$ cat src/rtl/rx_huge_page_manager.sv
// RX huge-page manager: tracks two host pages, hands out the next write
// address to the TLP sender and closes pages with a notification write.
module rx_huge_page_manager #(
  parameter int unsigned PAGE_QW_LOG2 = 18,
  parameter int unsigned HDR_QW       = 16
) (
  input  logic        clk,
  input  logic        reset_n,
  input  logic        hp_wr_en,
  input  logic        hp_wr_idx,
  input  logic [63:0] hp_wr_addr,
  output logic [1:0]  hp_ready,
  output logic        active_idx,
  output logic        cur_valid,
  output logic [63:0] cur_addr,
  input  logic        tlp_issue,
  input  logic [4:0]  tlp_qwords,
  input  logic        page_done_req,
  output logic        page_done_ack,
  output logic        notify_req,
  output logic [63:0] notify_addr,
  output logic [31:0] notify_data,
  input  logic        notify_ack,
  output logic [1:0]  err_sticky,
  input  logic        err_clr
);

  localparam int unsigned OW = PAGE_QW_LOG2 + 1;
  localparam logic [OW-1:0] HDR = OW'(HDR_QW);
  localparam logic [OW:0] PAGE_QW = {1'b0, 1'b1, {PAGE_QW_LOG2{1'b0}}};

  typedef enum logic [1:0] {WAIT_PAGE, ACTIVE, NOTIFY, CLOSE} state_t;

  state_t        state;
  logic [63:0]   base [2];
  logic [OW-1:0] offset;
  logic [OW:0]   off_sum;
  logic [OW-1:0] off_next;
  logic          issue_bad;
  logic          wr_conflict;
  logic          unused_addr_bits;

  // Page bases are 2 MB aligned; the low address bits carry no information.
  assign unused_addr_bits = ^hp_wr_addr[20:0];

  always_comb begin
    off_sum     = {1'b0, offset} + (OW+1)'(tlp_qwords);
    issue_bad   = tlp_issue && ((tlp_qwords == 5'd0) || (tlp_qwords > 5'd16) ||
                                (state != ACTIVE) || (off_sum > PAGE_QW));
    off_next    = (tlp_issue && !issue_bad) ? off_sum[OW-1:0] : offset;
    wr_conflict = hp_wr_en && hp_ready[hp_wr_idx];
  end

  always_ff @(posedge clk or negedge reset_n) begin
    if (!reset_n) begin
      state         <= WAIT_PAGE;
      base[0]       <= '0;
      base[1]       <= '0;
      hp_ready      <= '0;
      active_idx    <= 1'b0;
      offset        <= HDR;
      cur_valid     <= 1'b0;
      cur_addr      <= '0;
      notify_req    <= 1'b0;
      notify_addr   <= '0;
      notify_data   <= '0;
      page_done_ack <= 1'b0;
      err_sticky    <= '0;
    end else begin
      page_done_ack <= 1'b0;
      cur_addr      <= base[active_idx] + {{(61-OW){1'b0}}, offset, 3'b000};
      err_sticky    <= err_clr ? '0 : (err_sticky | {issue_bad, wr_conflict});

      if (hp_wr_en && !hp_ready[hp_wr_idx]) begin
        base[hp_wr_idx]     <= {hp_wr_addr[63:21], 21'b0};
        hp_ready[hp_wr_idx] <= 1'b1;
      end

      case (state)
        WAIT_PAGE: begin
          cur_valid <= 1'b0;
          if (hp_ready[active_idx]) begin
            offset <= HDR;
            state  <= ACTIVE;
          end
        end
        ACTIVE: begin
          // A same-cycle issue is folded into the count before the page closes.
          offset    <= off_next;
          cur_valid <= !page_done_req;
          if (page_done_req) begin
            state       <= NOTIFY;
            notify_req  <= 1'b1;
            notify_addr <= base[active_idx];
            notify_data <= 32'(off_next - HDR);
          end
        end
        NOTIFY: begin
          cur_valid <= 1'b0;
          if (notify_ack) begin
            notify_req <= 1'b0;
            state      <= CLOSE;
          end
        end
        CLOSE: begin
          // Host writes can only target the non-active slot here, so no clash on hp_ready.
          hp_ready[active_idx] <= 1'b0;
          active_idx           <= !active_idx;
          page_done_ack        <= 1'b1;
          state                <= WAIT_PAGE;
        end
        default: state <= WAIT_PAGE;
      endcase
    end
  end

endmodule

$ cat config.mk
export PLATFORM = ihp-sg13g2
export DESIGN_NAME = rx_huge_page_manager
export DESIGN_NICKNAME = d
export VERILOG_FILES = /design/src/rtl/rx_huge_page_manager.sv
export SDC_FILE = /design/constraint.sdc
export NUM_CORES = 1
export LEC_CHECK = 0
export ABC_AREA = 1
export ABC_CLOCK_PERIOD_IN_PS = 3330
export BUFFER_PORTS_ARGS = -buffer_cell sg13g2_buf_2
export CAP_MARGIN = 20
export CORE_MARGIN = 24
export CORE_UTILIZATION = 49
export DETAILED_ROUTE_END_ITERATION = 8
export PLACE_DENSITY = 0.76
export SYNTH_ARGS = -nofsm -noshare
export SYNTH_HDL_FRONTEND = slang
export SYNTH_SLANG_ARGS = --single-unit
$ cat constraint.sdc
create_clock -name clk -period 3.33 [get_ports clk]
set_input_delay 0.4995 -clock clk [delete_from_list [all_inputs] [get_ports clk]]
set_output_delay 0.4995 -clock clk [all_outputs]
set_load 0.05 [all_outputs]
; ---- Yosys cells after proc, flatten, opt, wreduce, memory -nomap -nowiden
; Index checks and enable logic that the tools add are counted.
[word_totals]
reg_bits = 317
latch_bits = 0
ramBits = 0
rom_bits = 0
input_bits = 77
word_cells = 91
n_memories = 0
[op_classes]
n_addsub = 3
n_mul = 0
n_div = 0
order_cmp = 9
eq_ne = 7
n_shift = 0
mux = 29
bitwise = 6
n_reduce_logical = 24
[ops]
columns = cell, n
row1 = $mux 64, 4
row2 = $bwmux 128, 1
row3 = $add 64x22->64, 1
row4 = $demux 64 s1, 1
row5 = $mux 19, 2
row6 = $pmux 19 s2, 1
row7 = $add 19x5->20, 1
row8 = $gt 20x19->1 const B, 1
row9 = $sub 19x5->20 const B, 1
row10 = $mux 2, 6
row11 = $mux 1, 9
row12 = $pmux 2 s4, 1
row13 = $logic_and 1x1->1, 7
row14 = $ne 2x2->1 const B, 3
row15 = $reduce_and 3->1, 2
row16 = $reduce_bool 2->1, 3
row17 = $gt 5x5->1 const B, 1
row18 = $logic_not 5->1, 1
row19 = $eq 2x2->1 const B, 2
row20 = $ge 2x2->1 const B, 2
row21 = $logic_not 1->1, 4
row22 = $lt 1x2->1 const B, 2
row23 = $not 1->2, 2
row24 = $or 2x2->2, 2
row25 = 12 further kinds, 18

; ---- Longest topological paths before layout
[depth]
depth_word = 9
depth_mapped = 35
depth_no_buf = 34

; ---- Worst setup path after synthesis
; No wires, ideal clock.
[synth_timing]
kind = reg-to-reg
start = reg active_idx
end = reg cur_addr[61]
setup_time_ns = 0.124
arrival_time_ns = 3.432
slack_ns = -0.226
stages_incl_launch_ff = 35
period_less_slack_ns = 3.556
path_cell_list = dfrbpq_1 > buf_8 > nand2_1 > o21ai_1 > and2_1 > nand2_2 > nor2_2 > nand2b_2 > nor3_2 > nand2b_2 > nor2_2 > nand2_2 > nor3_2 > nand2_2 > nor2_2 > nand2_2 > nor3_2 > nand2_2 > nor2_2 > nand3_1 > nor3_2 > nand2_2 > nor2_2 > nand2_2 > nor4_2 > nand2_2 > nor2_2 > nand2_2 > nor3_2 > nand2_2 > inv_4 > nand2_2 > nor3_2 > nand2b_1 > xor2_1
[synth_via]
elab_chain_cells = 5
[synth_lines]
columns = item, line
row1 = "start, declared", 13  ; output logic active_idx,
row2 = "start signal, assigned", 108  ; active_idx <= !active_idx;
row3 = $not 1->2 (not written as such), 71  ; cur_addr <= base[active_idx] + {{(61-OW){1'b0}}, offset, 3'b000};
row4 = $mux 64 (not written as such) (3 in series), 71
row5 = $add 64x22->64, 71
row6 = "end signal, assigned", 71
row7 = "end, declared", 15  ; output logic [63:0] cur_addr,
; Every way passes these cells. The select of a mux whose other input is x is not followed.
; A chain may end at the register's enable or synchronous reset.

; ---- Worst setup path in the final report
[layout_timing]
start = in tlp_qwords[0]
end = reg notify_data[30]
[layout_via]
elab_chain_cells = 9
elab_cells_between_ends = 12
classes_between = 2 x add/sub / 2 x order compare / 1 x mux / 7 x reduce/logical
[layout_lines]
columns = item, line
row1 = "start, declared", 17  ; input logic [4:0] tlp_qwords,
row2 = branches (longest 7 deep; another with $add 19x5->20), --
row3 = $mux 19 (*), 50  ; off_next = (tlp_issue && !issue_bad) ? off_sum[OW-1:0] : offset;
row4 = $sub 19x5->20 (*), 95  ; notify_data <= 32'(off_next - HDR);
row5 = "end signal, assigned", 95
row6 = "end, declared", 22  ; output logic [31:0] notify_data,
; Mark *: on every way between the ends.

==> metrics.md <==
| Metric | Value |
|---|---|
| Status | finished, violations left |
| Violated checks | setup timing |
| Tap Count | 0 |
| Footprint of the multi-input gates | 6610 µm² |
| Clock Pin Slew Worst Setup and Hold Paths | 30 ps |
| Grt ovf | 0 |
| Setup Skew | 10.0 ps |
| Row count | 52 |
| Final Critical Period | 3490 ps |
| Wirelength, routed | 42.0 mm |
| Routed Antenna Nets | 0 |
| Hold buffer count at CTS | 0 |
| R2R depth | 41 |
| DR iter-0 viols | 448 |
| Leak | 1070 nW |
| CTS tree | built |
| Total power | 12.8 mW |
| Max-fanout violation count | 0 |
| Data arrival, critical path | 3670 ps |
| Crit Path Max Fanout | 6 |
| Cells after Synth | 1145 |
| Crit path from | tlp_qwords[0] |
| Clk buf depth | 3 |
| DR DRC count | 0 |
| Finished layout cell area | 25000 µm² |
| Core outline area | 39100 µm² |
| Startpoint types | input pin |
| Drt via density | 5.56 |
| Mapped cell area | 19400 µm² |
| PortBufs | 199 |
| Worst path required time | 3500 ps |
| Critical-path top delay cell | nand4_1 |
| Vias in the first global route | 8982 |
| Post-synth cell types | 30 |
| Max-slew violation count | 0 |
| FF+latch count, synth | 239 |
| Reg2reg start | active_idx |
| First-pass GRT wire length | 62.2 mm |
| Antenna violations before repair | 0 |
| Largest family of logic cells by synthesized area | simple AND/OR/NAND/NOR gates |
| Hold_ws | 227 ps |
| Area Overhead vs Synth | 28.5% |
| Clk Latency, worst-skew pair | 300 ps |
| Initial Utilization | 0.497 |
| Final setup vio count | 7 |
| RSZ-0062 raised after global routing | yes |
| Synthesized-area fraction occupied by xor and xnor cells | 0.0381 |
| Final hold vios | 0 |
| Routability-driven placement congestion ratio | 0.570 |
| Clk sinks | 239 |
| DP Wirelength | 31.3 mm |
| Gr usage total | 0.0862 |
| Via count | 9080 |
| Pre-CTS setup slack | -378 ps |
| Power Dens Cells | 512 nW/µm² |
| Critical path's most frequent cell | nand2_2 |
| 1st-pass router iterations | 4 |
| Root Buffer | buf_8 |
| Worst slew margin | 0.850 |
| Mapped Avg Cell Area | 17.0 µm² |
| Comb power frac | 0.337 |
| Switching power | 4.13 mW |
| Post-synthesis mux area share | 0.00654 |
| Share of post-route cells with drive strength above 1 | 0.200 |
| Die area | 61100 µm² |
| # fillers | 1874 |
| YS warnings | 1 |
| Worst-margin pin slew | 375 ps |
| Sw frac | 0.323 |
| WL/cell | 25.7 µm |
| Die Ht | 247 µm |
| Largest net degree at the start of global routing | 9 |
| Period utilization | 1.05 |
| Register share of total power | 0.473 |
| Seq/Total Area, Yosys | 0.603 |
| Worst hold path class | reg2reg |
| Cts bufs inserted | 39 |
| Endpoint type of the worst setup path | flop |
| Maxcap violations | 0 |
| Die Width | 247 µm |
| Max Clk Rate | 286 MHz |
| H-tree depth | 3 |
| Post-DP Area | 22200 µm² |
| Clock power share | 0.189 |
| WS Path Type | in2reg |
| Worst Setup EP | notify_data[30] |
| Setup ws final | -165 ps |
| Compound-Gate Fraction of Synth Area | 0.101 |
| FF-to-FF End | cur_addr[33] |
| Fin nets | 1710 |
| Crit-path max cell delay | 190 ps |
| Ant diodes | 0 |
| Setup slack, reg-to-reg | -130 ps |
| Worst VDD drop | 32200 µV |
| Io pins | 245 |
| Simple-Gate Fraction of Synth Area | 0.187 |
| Internal power | 8.66 mW |
| Register Area | 11700 µm² |
-- layer usage --
metal,vias up,global-route usage,wire [µm]
Metal1,4757,-,-
Metal2,4089,0.229,23700
Metal3,234,0.126,16800
Metal4,0,0.000917,1460
Metal5,-,0,0
-- cells in the mapped netlist --
cell type | number | area share
a21o_1 | 8 | 0.0052
a21oi_1 | 67 | 0.031
a22oi_1 | 5 | 0.0028
and2_1 | 1 | 0.00047
buf_1 | 83 | 0.031
buf_2 | 2 | 0.00093
buf_4 | 1 | 0.00075
buf_8 | 1 | 0.0012
dfrbpq_1 | 239 | 0.60
inv_1 | 107 | 0.030
inv_4 | 1 | 0.00056
mux2_1 | 7 | 0.0065
nand2_1 | 169 | 0.063
nand2_2 | 13 | 0.0073
nand2b_1 | 79 | 0.037
nand2b_2 | 2 | 0.0015
nand3_1 | 14 | 0.0065
nand3b_1 | 3 | 0.0020
nand4_1 | 10 | 0.0056
nor2_1 | 117 | 0.044
nor2_2 | 6 | 0.0034
nor2b_1 | 8 | 0.0037
nor3_1 | 5 | 0.0023
nor3_2 | 10 | 0.0084
nor4_1 | 1 | 0.00056
nor4_2 | 1 | 0.0011
o21ai_1 | 133 | 0.062
tielo | 1 | 0.00037
xnor2_1 | 28 | 0.021
xor2_1 | 23 | 0.017
-- cell families (layout without fill, tap and decap cells) --
group                     after synthesis  in the layout
DFF                                   239            239
other                                   1             24
buffers and inverters                 195            661
and+or+nand+nor                       439            439
xor gates and xnor gates               51             51
AOI/OAI and AO/OA                     213            213
muxes                                   7              7
-- area by class of cell --
| cell class | count | share of cell area |
|---|---|---|
| clock buffer | 41 | 0.0666 |
| clock inverter | 1 | 0.000218 |
| inverter | 108 | 0.0239 |
| multi-input combinational | 710 | 0.265 |
| sequential | 239 | 0.469 |
| tie | 24 | 0.00698 |
| timing repair buffer | 511 | 0.169 |
-- critical path: cells and delay by family --
family,cells,cell delay (ps)
AND/OR/NAND/NOR,23,2320
buffers and inverters,6,520
AO/OA/AOI/OAI,2,180
XOR/XNOR,1,130
-- what timing repair did --
| action | CTS | global route |
|---|---|---|
| setup endpoints to repair | 7 | 22 |
| pin swaps | 12 | 25 |
| endpoints found under the hold margin | 0 | 0 |
| resized for setup | 16 | 38 |
| setup buffers | 59 | 69 |
-- flip-flops by register name, indices dropped and copies added, names as in the netlist --
name           count
state              2
hp_ready           2
cur_addr          61
notify_req         1
notify_addr       43
offset            19
active_idx         1
base              86
cur_valid          1
err_sticky         2
page_done_ack      1
notify_data       20
-- power groups by stage --
stage / combinational (mW) / clock, mW / sequential, mW
3_5_place_dp: 4.18 / 0 / 6.08
3_3_place_gp: 4.10 / 0 / 6.05
6_report: 4.31 / 2.42 / 6.05
4_1_cts: 4.27 / 2.44 / 6.06
2_1_floorplan: 1.81 / 0 / 7.11
5_1_grt: 4.68 / 2.55 / 6.15
-- through the flow --
step,instances,TNS (ps),utilization
2_1_floorplan,1168,-619,-
3_3_place_gp,1482,-1390,0.569
3_5_place_dp,1482,-2560,0.569
4_1_cts,1583,-4.66,0.624
5_1_grt,1634,-4360,0.639
6_report,1634,-855,0.639
-- how the worst min path moves through the flow --
stage,start,cells after the start,end,slack [ps]
floorplan,offset[14],0,cur_addr[17],190
global placement,offset[7],0,cur_addr[10],210
detailed placement,offset[7],0,cur_addr[10],220
CTS,offset[7],0,cur_addr[10],230
global route,offset[7],0,cur_addr[10],240
finish,offset[7],0,cur_addr[10],230
-- layout by cell type, fill, tap and decap left out, types with 25 or more instances in the layout --
cell      count
xnor2_1      28
nor2_1      106
a21oi_1      63
inv_1       106
nand2b_1     78
o21ai_1     133
nand2_1     157
buf_16       33
buf_1       295
buf_2       209
nand2_2      25
dfrbpq_1    238
Note: power is estimated with default switching activity, not from simulation.
